==> src/rtl/sigmoid_pkg.sv <==
// Shared types and widths for the sigmoid arbiter and its round-robin picker.
package sigmoid_pkg;

    localparam int ARGUMENT_W  = 16;
    localparam int RESULT_W    = 8;
    localparam int ERROR_W     = 16;
    localparam int PROPAGATE_W = 16;

    // One transaction walks IDLE -> FORWARD -> RESULT [-> ERROR -> PROPAGATE] -> IDLE.
    typedef enum logic [2:0] {
        IDLE      = 3'd0,
        FORWARD   = 3'd1,
        RESULT    = 3'd2,
        ERROR     = 3'd3,
        PROPAGATE = 3'd4
    } state_t;

endpackage

==> src/rtl/sigmoid_arbiter_round_robin.sv <==
// Combinational N-way round-robin picker: the first active request found
// scanning circularly upward from pointer wins.
module round_robin #(
    parameter int N  = 4,
    parameter int IW = 2
) (
    input  logic [N-1:0]  request,
    input  logic [IW-1:0] pointer,
    output logic [N-1:0]  grant,
    output logic [IW-1:0] grant_idx
);

    logic [IW-1:0] idx;
    logic          found;

    // Circular scan from pointer; later candidates are ignored once one wins.
    always_comb begin
        grant     = '0;
        grant_idx = '0;
        idx       = '0;
        found     = 1'b0;
        for (int i = 0; i < N; i++) begin
            idx = IW'((int'(pointer) + i) % N);
            if (!found && request[idx]) begin
                grant[idx] = 1'b1;
                grant_idx  = idx;
                found      = 1'b1;
            end
        end
    end

endmodule

==> src/rtl/sigmoid_arbiter.sv <==
// Shares one sigmoid unit among N requesters. A requester owns the unit for a
// whole forward pass (argument, result) and, when train was high at grant, the
// following backward pass (error, propagate).
// Handshake: every channel transfers on a cycle where valid and ready are both
// high; a valid, once raised, holds with stable data until that transfer.
// Optional feature: define SIGMOID_ARBITER_TIMEOUT_EN to abandon a backward
// pass whose error does not arrive within TIMEOUT cycles of entering ERROR.
module sigmoid_arbiter
    import sigmoid_pkg::*;
#(
    parameter int N       = 4,
    parameter int TIMEOUT = 64,
    localparam int IW     = (N > 1) ? $clog2(N) : 1
) (
    input  logic                            clock,
    input  logic                            reset,
    input  logic                            train,
    input  logic [N-1:0]                    req_argument_valid,
    output logic [N-1:0]                    req_argument_ready,
    input  logic [N-1:0][ARGUMENT_W-1:0]    req_argument_data,
    output logic [N-1:0]                    req_result_valid,
    input  logic [N-1:0]                    req_result_ready,
    output logic [N-1:0][RESULT_W-1:0]      req_result_data,
    input  logic [N-1:0]                    req_error_valid,
    output logic [N-1:0]                    req_error_ready,
    input  logic [N-1:0][ERROR_W-1:0]       req_error_data,
    output logic [N-1:0]                    req_propagate_valid,
    input  logic [N-1:0]                    req_propagate_ready,
    output logic [N-1:0][PROPAGATE_W-1:0]   req_propagate_data,
    output logic                            argument_valid,
    input  logic                            argument_ready,
    output logic [ARGUMENT_W-1:0]           argument_data,
    input  logic                            result_valid,
    output logic                            result_ready,
    input  logic [RESULT_W-1:0]             result_data,
    output logic                            error_valid,
    input  logic                            error_ready,
    output logic [ERROR_W-1:0]              error_data,
    input  logic                            propagate_valid,
    output logic                            propagate_ready,
    input  logic [PROPAGATE_W-1:0]          propagate_data,
    output logic [N-1:0]                    grant,
    output logic                            timeout,
    output state_t                          state,
    output logic [IW-1:0]                   ptr
);

    state_t        state_q, state_d;
    logic [N-1:0]  grant_q, grant_d;
    logic [IW-1:0] ptr_q, ptr_d;
    logic [IW-1:0] win_q, win_d;
    logic          train_q, train_d;
    logic          release_txn;
    logic [N-1:0]  rr_grant;
    logic [IW-1:0] rr_idx;

    round_robin #(.N(N), .IW(IW)) u_round_robin (
        .request   (req_argument_valid),
        .pointer   (ptr_q),
        .grant     (rr_grant),
        .grant_idx (rr_idx)
    );

`ifdef SIGMOID_ARBITER_TIMEOUT_EN
    logic [15:0] cnt_q;
    logic        tmo_fire;
    logic        timeout_q;
`endif

    // State register plus the per-transaction owner, pointer and train latch.
    always_ff @(posedge clock) begin
        if (!reset) begin
            state_q <= IDLE;
            grant_q <= '0;
            ptr_q   <= '0;
            win_q   <= '0;
            train_q <= 1'b0;
        end else begin
            state_q <= state_d;
            grant_q <= grant_d;
            ptr_q   <= ptr_d;
            win_q   <= win_d;
            train_q <= train_d;
        end
    end

    // Next-state: advance on each owned channel's transfer, release at the end.
    always_comb begin
        state_d     = state_q;
        grant_d     = grant_q;
        ptr_d       = ptr_q;
        win_d       = win_q;
        train_d     = train_q;
        release_txn = 1'b0;
`ifdef SIGMOID_ARBITER_TIMEOUT_EN
        tmo_fire    = 1'b0;
`endif
        case (state_q)
            IDLE: begin
                if (|req_argument_valid) begin
                    grant_d = rr_grant;
                    win_d   = rr_idx;
                    train_d = train;
                    state_d = FORWARD;
                end
            end
            FORWARD: begin
                if (req_argument_valid[win_q] && argument_ready) state_d = RESULT;
            end
            RESULT: begin
                if (result_valid && req_result_ready[win_q]) begin
                    if (train_q) state_d = ERROR;
                    else         release_txn = 1'b1;
                end
            end
            ERROR: begin
                if (req_error_valid[win_q] && error_ready) state_d = PROPAGATE;
`ifdef SIGMOID_ARBITER_TIMEOUT_EN
                else if (cnt_q == 16'(TIMEOUT - 1)) begin
                    release_txn = 1'b1;
                    tmo_fire    = 1'b1;
                end
`endif
            end
            PROPAGATE: begin
                if (propagate_valid && req_propagate_ready[win_q]) release_txn = 1'b1;
            end
            default: state_d = IDLE;
        endcase
        if (release_txn) begin
            state_d = IDLE;
            grant_d = '0;
            ptr_d   = (win_q == IW'(N - 1)) ? '0 : win_q + 1'b1;
        end
    end

`ifdef SIGMOID_ARBITER_TIMEOUT_EN
    // Error-wait counter: restarts on ERROR entry, counts while waiting.
    always_ff @(posedge clock) begin
        if (!reset) begin
            cnt_q     <= '0;
            timeout_q <= 1'b0;
        end else begin
            timeout_q <= tmo_fire;
            if (state_q != ERROR) cnt_q <= '0;
            else                  cnt_q <= cnt_q + 16'd1;
        end
    end
    assign timeout = timeout_q;
`else
    assign timeout = 1'b0;
`endif

    // Channel routing: only the owner's channel of the current phase is connected.
    always_comb begin
        argument_valid      = (state_q == FORWARD) && req_argument_valid[win_q];
        argument_data       = req_argument_data[win_q];
        req_argument_ready  = (state_q == FORWARD && argument_ready) ? grant_q : '0;
        result_ready        = (state_q == RESULT) && req_result_ready[win_q];
        req_result_valid    = (state_q == RESULT && result_valid) ? grant_q : '0;
        error_valid         = (state_q == ERROR) && req_error_valid[win_q];
        error_data          = req_error_data[win_q];
        req_error_ready     = (state_q == ERROR && error_ready) ? grant_q : '0;
        propagate_ready     = (state_q == PROPAGATE) && req_propagate_ready[win_q];
        req_propagate_valid = (state_q == PROPAGATE && propagate_valid) ? grant_q : '0;
        for (int i = 0; i < N; i++) begin
            req_result_data[i]    = result_data;
            req_propagate_data[i] = propagate_data;
        end
    end

    assign grant = grant_q;
    assign state = state_q;
    assign ptr   = ptr_q;

endmodule
==> config.mk <==
export PLATFORM = ihp-sg13g2
export DESIGN_NAME = sigmoid_arbiter
export DESIGN_NICKNAME = d
export VERILOG_FILES = /design/src/rtl/sigmoid_pkg.sv /design/src/rtl/sigmoid_arbiter_round_robin.sv /design/src/rtl/sigmoid_arbiter.sv
export SDC_FILE = /design/constraint.sdc
export NUM_CORES = 1
export LEC_CHECK = 0
export BUFFER_PORTS_ARGS = -buffer_cell sg13g2_buf_1
export CORE_UTILIZATION = 35
export CTS_CLUSTER_SIZE = 4
export DETAILED_ROUTE_END_ITERATION = 12
export HOLD_SLACK_MARGIN = 0.03
export PLACE_DENSITY = 0.9
export SLEW_MARGIN = 10
export SYNTH_ARGS = -nofsm -noshare
export SYNTH_HDL_FRONTEND = slang
export SYNTH_SLANG_ARGS = --single-unit
==> constraint.sdc <==
create_clock -name clock -period 1.2 [get_ports clock]
set_clock_uncertainty 0.05 [all_clocks]
set_input_delay 0.12 -clock clock [delete_from_list [all_inputs] [get_ports clock]]
set_output_delay 0.12 -clock clock [all_outputs]
set_load 0.01 [all_outputs]
==> summary.md, run 1 <==
| Metric | Value |
|---|---|
| Status | complete, no violations |
| Setup crit start | win_q[0] |
| Crit path largest cell delay | 0.24 ns |
| Gpl congestion | 0.649 |
| Post-place setup slack | -0.0627 ns |
| Grt total ovfl | 0 |
| Instance area after placement | ~4800 µm² |
| Die Area | between 15,000 and 20,000 µm² |
| Routed wl Metal3 | about 5800 µm |
| CORE AREA | 10,700 µm² |
| Slew headroom | slightly above 90% |
| Metal4 wire length | 365 µm |
| Maximum VDD drop | 0.00657 V |
| Layout Nets | around 600 |
| Io pins | 333 |
| Share of cells above drive strength 1 | 9.18% |
| P&R area growth vs syn | 31.7% |
| Sequential Area | 597 µm² |
| Worst flop-to-flop path endpoint | ptr[1] |
| Most frequent cells in the layout | 220 x buf_1, 35 x mux4_1, 19 x and2_1 |
| Final slew viol count | 0 |
| Nature of the critical path endpoint | register |
| Wire length on Metal2 | around 8100 µm |
| CTS Buf Count | 3 |
| Hold WS | 0.0862 ns |
| Worst-Skew Late Latency | about 0.17 ns |
| Worst r2r path cells | 6 |
| Actual slew at the worst max-slew pin | approximately 0.19 ns |
| CP max-delay cell | mux4_1 |
| Crit path DAT | 1.18 ns |
| Final min period | 1.17 ns |
| Post-synthesis sequential area ratio | between 15 and 20% |
| Mapped cell area | 3920 µm² |
| Via count | 2,495 |
| Crit path to | ptr[1] |
| DRT Wirelength | 14,300 µm |
| Peak Freq | 0.852 GHz |
| Initial antenna violation count | 0 |
| Max-fanout violation count | 0 |
| CTS tree | built |
| RSZ-0062 raised after global routing | true |
| FF-to-FF Start | win_q[0] |
| Finished Cell Area | 5160 µm² |
| Pwr Density | 483 nW/µm² |
| WS Path Type | register to register |
| Drt initial violations | 141 |
| Core Util, Final | 48.1% |
| Crit-path max FO | 5 |
| Max Cap Violations | 0 |
| Overall die height | roughly 140 µm |
| # rows | 27 |
| First-pass GRT wire length | a little over 20,000 µm |
| R2r setup slk | 0.03 ns |
| Final worst slack | 0.0260 ns |
| Synth warn | 1 |
| Fill cells | 672 |
| Total track usage | 9.47% |
| Startpoint types | register |
| Hpwl dp | 12,900 µm |
| Antenna diodes | 0 |
| Clock transition at path regs | around 0.05 ns |
| Die width | 141 µm |
| Initial Util | roughly 37% |
| Worst hold path type | input port to register |
| Drt pass-1 iters | 4 |
| Residual DRC count | 0 |
| Vias in the first global route | roughly 2,600 |
| Count of cell types in the netlist | 32 |
| PortBufs | approximately 210 |
| Commonest non-fill, non-tap cell in the layout | buf_1 |
| Period utilization | 97.8% |
| Largest net degree at the start of global routing | 9 |
| Via-to-Cell Ratio | 5.87 |
| #FFs+latches synth | 12 |
| Area of the multi-input gates | approximately 2400 µm² |
| Data required time of the worst path | 1.21 ns |
| N_taps | 0 |
| Mean Syn Cell Area | about 14 µm² |
| Mean routed wirelength per cell | around 34 µm |
| Endpoints failing setup | 0 |
| H-tree depth | 1 |
| Clk sinks | 12 |
| Root Buffer | buf_4 |
| Leakage | 373 nW |
| Crit-path cells | mux4_1 -> nand4_1 -> o21ai_1 -> buf_1 -> mux2_1 -> nor2_1 |
| Bufs on Longest Clock Path | 2 |
| Post-DRT Antenna Nets | 0 |
| Syn Inst Count | 281 |
| Prevailing post-synth register cell | dfrbpq_1 |
| Pwr Total | 0.00249 W |
| Final hold violation count | 0 |
[flip-flops by register name, summed over array words and instances, names as in the netlist]
signal / flops
grant: 4
state: 3
ptr: 2
win_q: 2
train_q: 1
[stage by stage]
stage | TNS [ns] | instances
after detailed placement | -0.273 | 416
after global routing | -0.0701 | 425
after floorplan | 0 | 292
after global placement | -0.00156 | 416
final | 0 | 425
after CTS | 0 | 421
[worst max-delay path: cells and delay by family (launching register included)]
family          cells  cell delay (ns)
mux                 2             0.41
simple gates        2             0.15
compound gates      1             0.10
flops               1             0.23
buf+inv             1             0.12
[metal layers]
layer / vias to the layer above / track usage [%] / part of all wire [%]
Metal5: - / 0 / 0
Metal4: 0 / 0.470 / 2.6
Metal3: 85 / 13.6 / 40
Metal2: 1197 / 25.3 / 57
Metal1: 1213 / - / -
[worst min path at each step]
stage / from / endpoint / slack [ns] / cells past startpoint
after floorplan: train / train_q / 0.17 / 2
after global placement: result_data[6] / req_result_data[22] / 0.19 / 0
after detailed placement: result_data[6] / req_result_data[22] / 0.19 / 0
after CTS: train / train_q / 0.08 / 3
after global routing: train / train_q / 0.08 / 3
final: train / train_q / 0.09 / 3
[synth_stat cells (2+ instances only)]
| cell type | n | share of area, % |
|---|---|---|
| buf_1 | 103 | 19 |
| mux4_1 | 35 | 34 |
| and2_1 | 19 | 4.4 |
| nor2_1 | 16 | 3.0 |
| a21oi_1 | 15 | 3.5 |
| dfrbpq_1 | 12 | 15 |
| inv_1 | 12 | 1.7 |
| nand2_1 | 10 | 1.9 |
| buf_2 | 7 | 1.6 |
| o21ai_1 | 7 | 1.6 |
| nand2b_1 | 6 | 1.4 |
| nand4_1 | 6 | 1.7 |
| mux2_1 | 4 | 1.9 |
| nand3_1 | 4 | 0.93 |
| and3_2 | 3 | 0.97 |
| nor3_1 | 3 | 0.69 |
| a221oi_1 | 2 | 0.74 |
| nor2b_1 | 2 | 0.46 |
| or2_1 | 2 | 0.46 |
[cell families after synthesis]
group | synth area share, %
AND/OR/NAND/NOR | 17.8
flip-flops | 15.0
AO/OA/AOI/OAI | 6.11
buffers and inverters | 24.5
multiplexers | 35.9
other | 0.370
XOR/XNOR | 0.370
[report_power, final]
group / internal (W) / switching (W)
logic: 0.000888 / 0.000701
clock network: 0.0000920 / 0.0000839
registers: 0.000653 / 0.0000715
[area by class of cell]
type / count / share of cell area, %
sequential: 12 / 11.6
timing repair buffer: 243 / 38.5
clock buffer: 3 / 0.844
tie: 13 / 1.83
inverter: 12 / 1.30
multi-input combinational: 142 / 46.0
[repair_timing]
action,in CTS,in global routing
pin swaps,1,6
setup endpoints to repair,46,36
resized for setup,22,22
hold buffers,0,0
setup buffers,2,4
(Power assumes the default switching activity.)
==> run 2: changes to the inputs <==
--- a/config.mk
+++ b/config.mk
@@ -10,7 +10,7 @@
 export CTS_CLUSTER_SIZE = 4
 export DETAILED_ROUTE_END_ITERATION = 12
 export HOLD_SLACK_MARGIN = 0.03
-export PLACE_DENSITY = 0.9
+export PLACE_DENSITY = 0.83
 export SLEW_MARGIN = 10
 export SYNTH_ARGS = -nofsm -noshare
 export SYNTH_HDL_FRONTEND = slang
==> summary.md, run 2 (same netlist as run 1, synthesis figures left out) <==
| Metric | Value |
|---|---|
| Crit path DAT | 1.19 ns (about the same) |
| Slew headroom | 92.8% (+0.22 points) |
| DRT Wirelength | 14,400 µm (+1.3%) |
| Pwr Density | 478 nW/µm² (-0.86%) |
| Worst flop-to-flop path endpoint | ptr[0] |
| P&R area growth vs syn | 34.4% |
| Nature of the critical path endpoint | register |
| Largest net degree at the start of global routing | 9 (unchanged) |
| Io pins | 333 (unchanged) |
| Final min period | 1.18 ns (+0.00964 ns) |
| Data required time of the worst path | 1.21 ns (about the same) |
| Crit path largest cell delay | 0.21 ns (-0.03 ns) |
| Gpl congestion | 0.662 (+2.1%) |
| Clk sinks | 12 (unchanged) |
| Setup crit start | win_q[0] |
| Worst-Skew Late Latency | 0.17 ns (about the same) |
| Drt pass-1 iters | 4 (unchanged) |
| Layout Cells excl Fill | 433 (+1.9%) |
| Share of cells above drive strength 1 | 11.3% (+2.1 points) |
| Period utilization | 98.6% (+0.80 points) |
| Most frequent cells in the layout | 223 x buf_1, 35 x mux4_1, 19 x and2_1 |
| Crit. path cell count | 7 (+1) |
| Worst Hold End | train_q |
| Die Area | 19,800 µm² (unchanged) |
| Commonest non-fill, non-tap cell in the layout | buf_1 |
| # rows | 27 (unchanged) |
| H-tree depth | 1 (unchanged) |
| CORE AREA | 10,700 µm² (unchanged) |
| Hpwl dp | 13,200 µm (+1.8%) |
| Final slew viol count | 0 (unchanged) |
| Top delay family on crit path | multiplexers |
| Initial Util | 36.5% (unchanged) |
| Residual DRC count | 0 (unchanged) |
| Peak Freq | 0.845 GHz (-0.81%) |
| Maximum VDD drop | 0.00845 V (+29%) |
| Pwr Total | 0.00252 W (+1.2%) |
| R2r setup slk | 0.02 ns (about the same) |
| Post-DRT Antenna Nets | 0 (unchanged) |
| Max Cap Violations | 0 (unchanged) |
| Clock transition at path regs | 0.04 ns (about the same) |
| Crit-path max FO | 7 (+2) |
| Overall die height | 141 µm (unchanged) |
| WS Path Type | register to register |
| Root Buffer | buf_4 |
| Die width | 141 µm (unchanged) |
| FF-to-FF Start | win_q[0] |
| Final hold violation count | 0 (unchanged) |
| Drt initial violations | 125 (-11%) |
| Bufs on Longest Clock Path | 2 (unchanged) |
| Crit-path cells | buf_8 -> mux4_1 -> nand4_1 -> o21ai_1 -> buf_2 -> mux2_1 -> nor2_2 |
| Fill cells | 661 (-1.6%) |
| WHS Path Cells | 3 (unchanged) |
| CP Buf/Inv Count | 2 (+1) |
| CTS Buf Count | 3 (unchanged) |
| Startpoint types | register |
| PortBufs | 211 (unchanged) |
| Worst hold path type | input port to register |
| First-pass GRT wire length | 20,600 µm (+0.39%) |
| RSZ-0062 raised after global routing | true |
| CTS tree | built |
| # placed instances | 424 (+1.9%) |
| Area of the multi-input gates | 2390 µm² (+0.76%) |
| Hold Startpoint | train |
| CTS Hold Bufs | 0 (unchanged) |
| N_taps | 0 (unchanged) |
| Layout Nets | 610 (+1.3%) |
| Via-to-Cell Ratio | 5.80 (-1.3%) |
| Actual slew at the worst max-slew pin | 0.181 ns (-0.00558 ns) |
| Number of flip-flops in the largest register | 4 (unchanged) |
| Mean routed wirelength per cell | 33.3 µm (-0.59%) |
| CP max-delay cell | mux4_1 |
| Antenna diodes | 0 (unchanged) |
| Sequential Area | 597 µm² (unchanged) |
| Worst r2r path cells | 7 (+1) |
| Endpoints failing setup | 0 (unchanged) |
| Total track usage | 9.50% (+0.026 points) |
| Leakage | 370 nW (-0.94%) |
| Max-fanout violation count | 0 (unchanged) |
| Grt total ovfl | 0 (unchanged) |
| Initial antenna violation count | 0 (unchanged) |
| Vias in the first global route | 2,534 (-2.2%) |
| Via count | 2,510 (+0.60%) |
| Status | complete, no violations |
run 2: cell types whose count changed in the layout (fill, tap and decap cells not counted), sizes merged:
| cell | before | now |
|---|---|---|
| buf | 246 | 254 |
run 2: worst reg2reg max path, stage delays in order (launching register included):
cell      delay (ns)
dfrbpq_2        0.20
buf_8           0.09
mux4_1          0.21
nand4_1         0.10
o21ai_1         0.09
buf_2           0.13
mux2_1          0.17
nor2_2          0.04
run 2: per-layer routing:
layer / up-vias / share of wire, % / global-route usage, % / wire length (µm)
Metal1: 1232 / - / - / -
Metal2: 1200 / 58 / 26.3 / 8320
Metal3: 78 / 39 / 13.1 / 5660
Metal4: 0 / 3.1 / 0.211 / 454
Metal5: - / 0 / 0 / 0
run 2: worst max path at each step:
stage	slack, ns	to
2_1_floorplan	0.12	state[0]
3_3_place_gp	-0.02	argument_data[7]
3_5_place_dp	-0.06	argument_data[7]
4_1_cts	-0.02	ptr[0]
5_1_grt	-0.06	ptr[0]
6_report	0.02	ptr[0]
run 2: layout make-up:
type                    count  area share [%]
repair buffers            251            39.4
flip-flops and latches     12            11.3
multi-input cells         142            45.4
inverters                  12            1.31
tie cells                  13            1.79
clock buffers               3           0.826
run 2: stage by stage:
step	TNS, ns	hold WS [ns]	utilization (%)	instance area [µm²]	worst slack [ns]
floorplan	0	0.174	-	4000	0.117
global placement	-0.0587	0.190	45.7	4910	-0.0154
detailed placement	-0.561	0.190	45.7	4910	-0.0633
CTS	-0.0324	0.0967	47.3	5080	-0.0158
global route	-0.229	0.108	49.1	5270	-0.0634
finish	0	0.0939	49.1	5270	0.0164
run 2: repair_timing:
item | 4_1_cts | 5_1_grt
endpoints found under the setup margin | 49 | 55
setup buffers | 1 | 5
resized for setup | 28 | 31
hold endpoints to repair | 0 | 0
pin swaps | 2 | 9
run 2: report_power, final:
group | internal (W) | switching (W) | total, W
combinational | 0.000915 | 0.000718 | 0.00163
clock | 0.0000920 | 0.0000823 | 0.000175
sequential | 0.000653 | 0.0000598 | 0.000713
total | 0.00166 | 0.000861 | 0.00252
==> run 3: changes to the inputs <==
--- a/config.mk
+++ b/config.mk
@@ -11,7 +11,9 @@
 export DETAILED_ROUTE_END_ITERATION = 12
 export HOLD_SLACK_MARGIN = 0.03
 export PLACE_DENSITY = 0.83
+export REMOVE_ABC_BUFFERS = 1
 export SLEW_MARGIN = 10
 export SYNTH_ARGS = -nofsm -noshare
 export SYNTH_HDL_FRONTEND = slang
+export SYNTH_HIERARCHICAL = 1
 export SYNTH_SLANG_ARGS = --single-unit
==> summary.md, run 3 <==
| Metric | Value |
|---|---|
| Post-synthesis compound-gate area fraction | 6.71% (+0.60 points) |
| Clock transition at path regs | 0.04 ns (about the same) |
| Vias in the first global route | 2,717 (+7.2%) |
| Grt total ovfl | 0 (unchanged) |
| Mux contribution to synthesized area | 34.9% (-0.94 points) |
| Crit-path max FO | 6 (-1) |
| Top delay family on crit path | buffers and inverters |
| Drt initial violations | 131 (+4.8%) |
| Mean Syn Cell Area | 14.1 µm² (+0.76%) |
| Pwr Total | 0.00262 W (+4.0%) |
| First-pass GRT wire length | 20,700 µm (+0.77%) |
| PortBufs | 211 (unchanged) |
| Layout Nets | 604 (-0.98%) |
| Count leader, synth | buf_1 |
| Fill cells | 641 (-3.0%) |
| Syn Inst Count | 279 (-0.71%) |
| CORE AREA | 10,700 µm² (unchanged) |
| Worst-Skew Late Latency | 0.17 ns (about the same) |
| Worst Hold End | train_q |
| Clk sinks | 12 (unchanged) |
| R2r setup slk | 0.05 ns (+0.03 ns) |
| Sequential Area | 595 µm² (-0.30%) |
| Gpl congestion | 0.660 (-0.30%) |
| Peak Freq | 0.866 GHz (+2.4%) |
| Prevailing post-synth register cell | dfrbpq_1 |
| Share of cells above drive strength 1 | 8.20% (-3.1 points) |
| Post-DRT Antenna Nets | 0 (unchanged) |
| DRT Wirelength | 14,600 µm (+1.2%) |
| Startpoint types | register |
| Max Cap Violations | 0 (unchanged) |
| Residual DRC count | 0 (unchanged) |
| CP max-delay cell | mux4_1 |
| Worst hold path type | input port to register |
| Period utilization | 96.3% (-2.4 points) |
| Worst r2r path cells | 7 (unchanged) |
| Root Buffer | buf_4 |
| Drt pass-1 iters | 5 (+1) |
| Count of cell types in the netlist | 29 (-9.4%) |
| Initial antenna violation count | 0 (unchanged) |
| #FFs+latches synth | 12 (unchanged) |
| Ranking of synthesized cells by area | mux4_1 34%, buf_1 19%, dfrbpq_1 15%, and2_1 4.6%, a21oi_1 2.8% |
| WHS Path Cells | 3 (unchanged) |
| # placed instances | 419 (-1.2%) |
| Status | complete, no violations |
| Final slew viol count | 0 (unchanged) |
| Post-synth top area share | 34.0% (about the same) |
| CP Buf/Inv Count | 3 (+1) |
| FF-to-FF Start | win_q[0] |
| Endpoints failing setup | 0 (unchanged) |
| Final min period | 1.16 ns (-0.0283 ns) |
| Synth warn | 4 (+3) |
| Hold Startpoint | train |
| N_taps | 0 (unchanged) |
| Overall die height | 141 µm (about the same) |
| H-tree depth | 1 (unchanged) |
| # rows | 27 (unchanged) |
| Commonest non-fill, non-tap cell in the layout | buf_1 |
| Die Area | 19,800 µm² (about the same) |
| Post-synthesis sequential area ratio | 15.0% (about the same) |
| Area of the multi-input gates | 2400 µm² (+0.38%) |
| Top cells by count, synth | 103 x buf_1, 35 x mux4_1, 20 x and2_1, 14 x nor2_1 |
| Nature of the critical path endpoint | output pin |
| Via-to-Cell Ratio | 5.86 (+1.1%) |
| Instance area after placement | 4900 µm² (-0.15%) |
| XOR/XNOR Fraction of Synth Area | 0.370% (about the same) |
| Crit path largest cell delay | 0.21 ns (about the same) |
| Initial Util | 36.5% (about the same) |
| Final hold violation count | 0 (unchanged) |
| Bufs on Longest Clock Path | 2 (unchanged) |
| WS Path Type | register to output pin |
| Slew headroom | 92.4% (-0.37 points) |
| Pwr Density | 507 nW/µm² (+6.1%) |
| P&R area growth vs syn | 31.7% |
| Number of flip-flops in the largest register | 4 (unchanged) |
| Most frequent cells in the layout | 223 x buf_1, 35 x mux4_1, 20 x and2_1 |
| Mapped cell area | 3920 µm² (about the same) |
| Hpwl dp | 13,200 µm (+0.23%) |
| Via count | 2,502 (-0.32%) |
| Data required time of the worst path | 1.03 ns (-0.18 ns) |
| Maximum VDD drop | 0.00473 V (-44%) |
| Finished Cell Area | 5160 µm² (-2.0%) |
| Most frequent CP cell | buf_1 |
| Io pins | 333 (unchanged) |
| Total track usage | 9.55% (+0.056 points) |
| Max-fanout violation count | 0 (unchanged) |
| Hold WS | 0.0815 ns (-0.0124 ns) |
| Antenna diodes | 0 (unchanged) |
| Final TNS setup | 0 ns (unchanged) |
| Largest area contributor in the netlist | mux4_1 |
| Fraction of the mapped netlist area in simple logic gates | 18.6% (+0.82 points) |
| Layout Cells excl Fill | 427 (-1.4%) |
| CTS Hold Bufs | 0 (unchanged) |
| RSZ-0062 raised after global routing | true |
| Crit path DAT | 0.99 ns (-0.20 ns) |
| Setup crit start | win_q[0] |
| CTS Buf Count | 3 (unchanged) |
| Mean routed wirelength per cell | 34.2 µm (+2.6%) |
| Worst flop-to-flop path endpoint | state[2] |
| Actual slew at the worst max-slew pin | 0.190 ns (+0.00923 ns) |
| Main combinational cell family by area after synthesis | multiplexers |
| Leakage | 377 nW (+2.0%) |
| Die width | 141 µm (about the same) |
| Largest net degree at the start of global routing | 9 (unchanged) |
| CTS tree | built |
| Crit-path cells | buf_8 -> mux4_1 -> buf_1 -> and3_1 -> buf_1 |
==> run 3: cell types whose count changed after synthesis, sizes merged, moves of 3 or more <==
cell,before,now
nand2b,6,12
a221oi,2,6
buf,113,110
a21oi,15,12
nor2b,2,5
nand3,4,1
==> run 3: how the worst max path moves through the flow <==
stage	end	slack [ns]	cells after the start
global route	state[2]	-0.02	7
floorplan	state[0]	-1.03	5
detailed placement	state[1]	0.03	6
finish	result_ready	0.04	5
CTS	error_data[6]	-0.02	5
global placement	state[1]	0.06	6
==> run 3: layout make-up <==
type,count,area share (%)
sequential,12,11.5
clock buffer,3,0.843
tie,13,1.83
timing repair buffer,244,38.2
inverter,11,1.16
multi-input combinational,144,46.5
==> run 3: through the flow <==
stage	setup slack, ns	util, %
floorplan	-1.03	-
CTS	-0.0189	46.7
global route	-0.0176	48.1
finish	0.0447	48.1
global placement	0.0569	45.7
detailed placement	0.0261	45.7
==> run 3: report_power, final <==
part           total (W)  internal [W]  switching (W)
Clock           0.000180     0.0000921      0.0000880
Sequential      0.000729      0.000660      0.0000689
Combinational    0.00171      0.000989       0.000722
==> run 3: kinds of logic after synthesis <==
| group | Yosys count |
|---|---|
| other | 2 |
| xor gates and xnor gates | 1 |
| muxes | 37 |
| and+or+nand+nor | 81 |
| buffers and inverters | 121 |
| AOI/OAI and AO/OA | 25 |
| DFF | 12 |
==> run 3: timing repair <==
item                       in CTS  in global routing
setup buffers                   0                  5
pin swaps                       0                  6
setup endpoints to repair      31                 52
gates resized for setup        12                 24
==> run 3: tightest hold or removal path, cell delays in order <==
cell and delay, ns:
buf_1 0.05, nand2_1 0.04, a21oi_1 0.06
==> run 3: per-layer routing <==
metal   global-route usage, %  routed length (µm)  vias to the layer above
Metal1                      -                   -                     1218
Metal2                   20.0                6510                     1197
Metal3                   18.2                7780                       85
Metal4                      0                 303                        2
Metal5                 0.0546                  16                        -
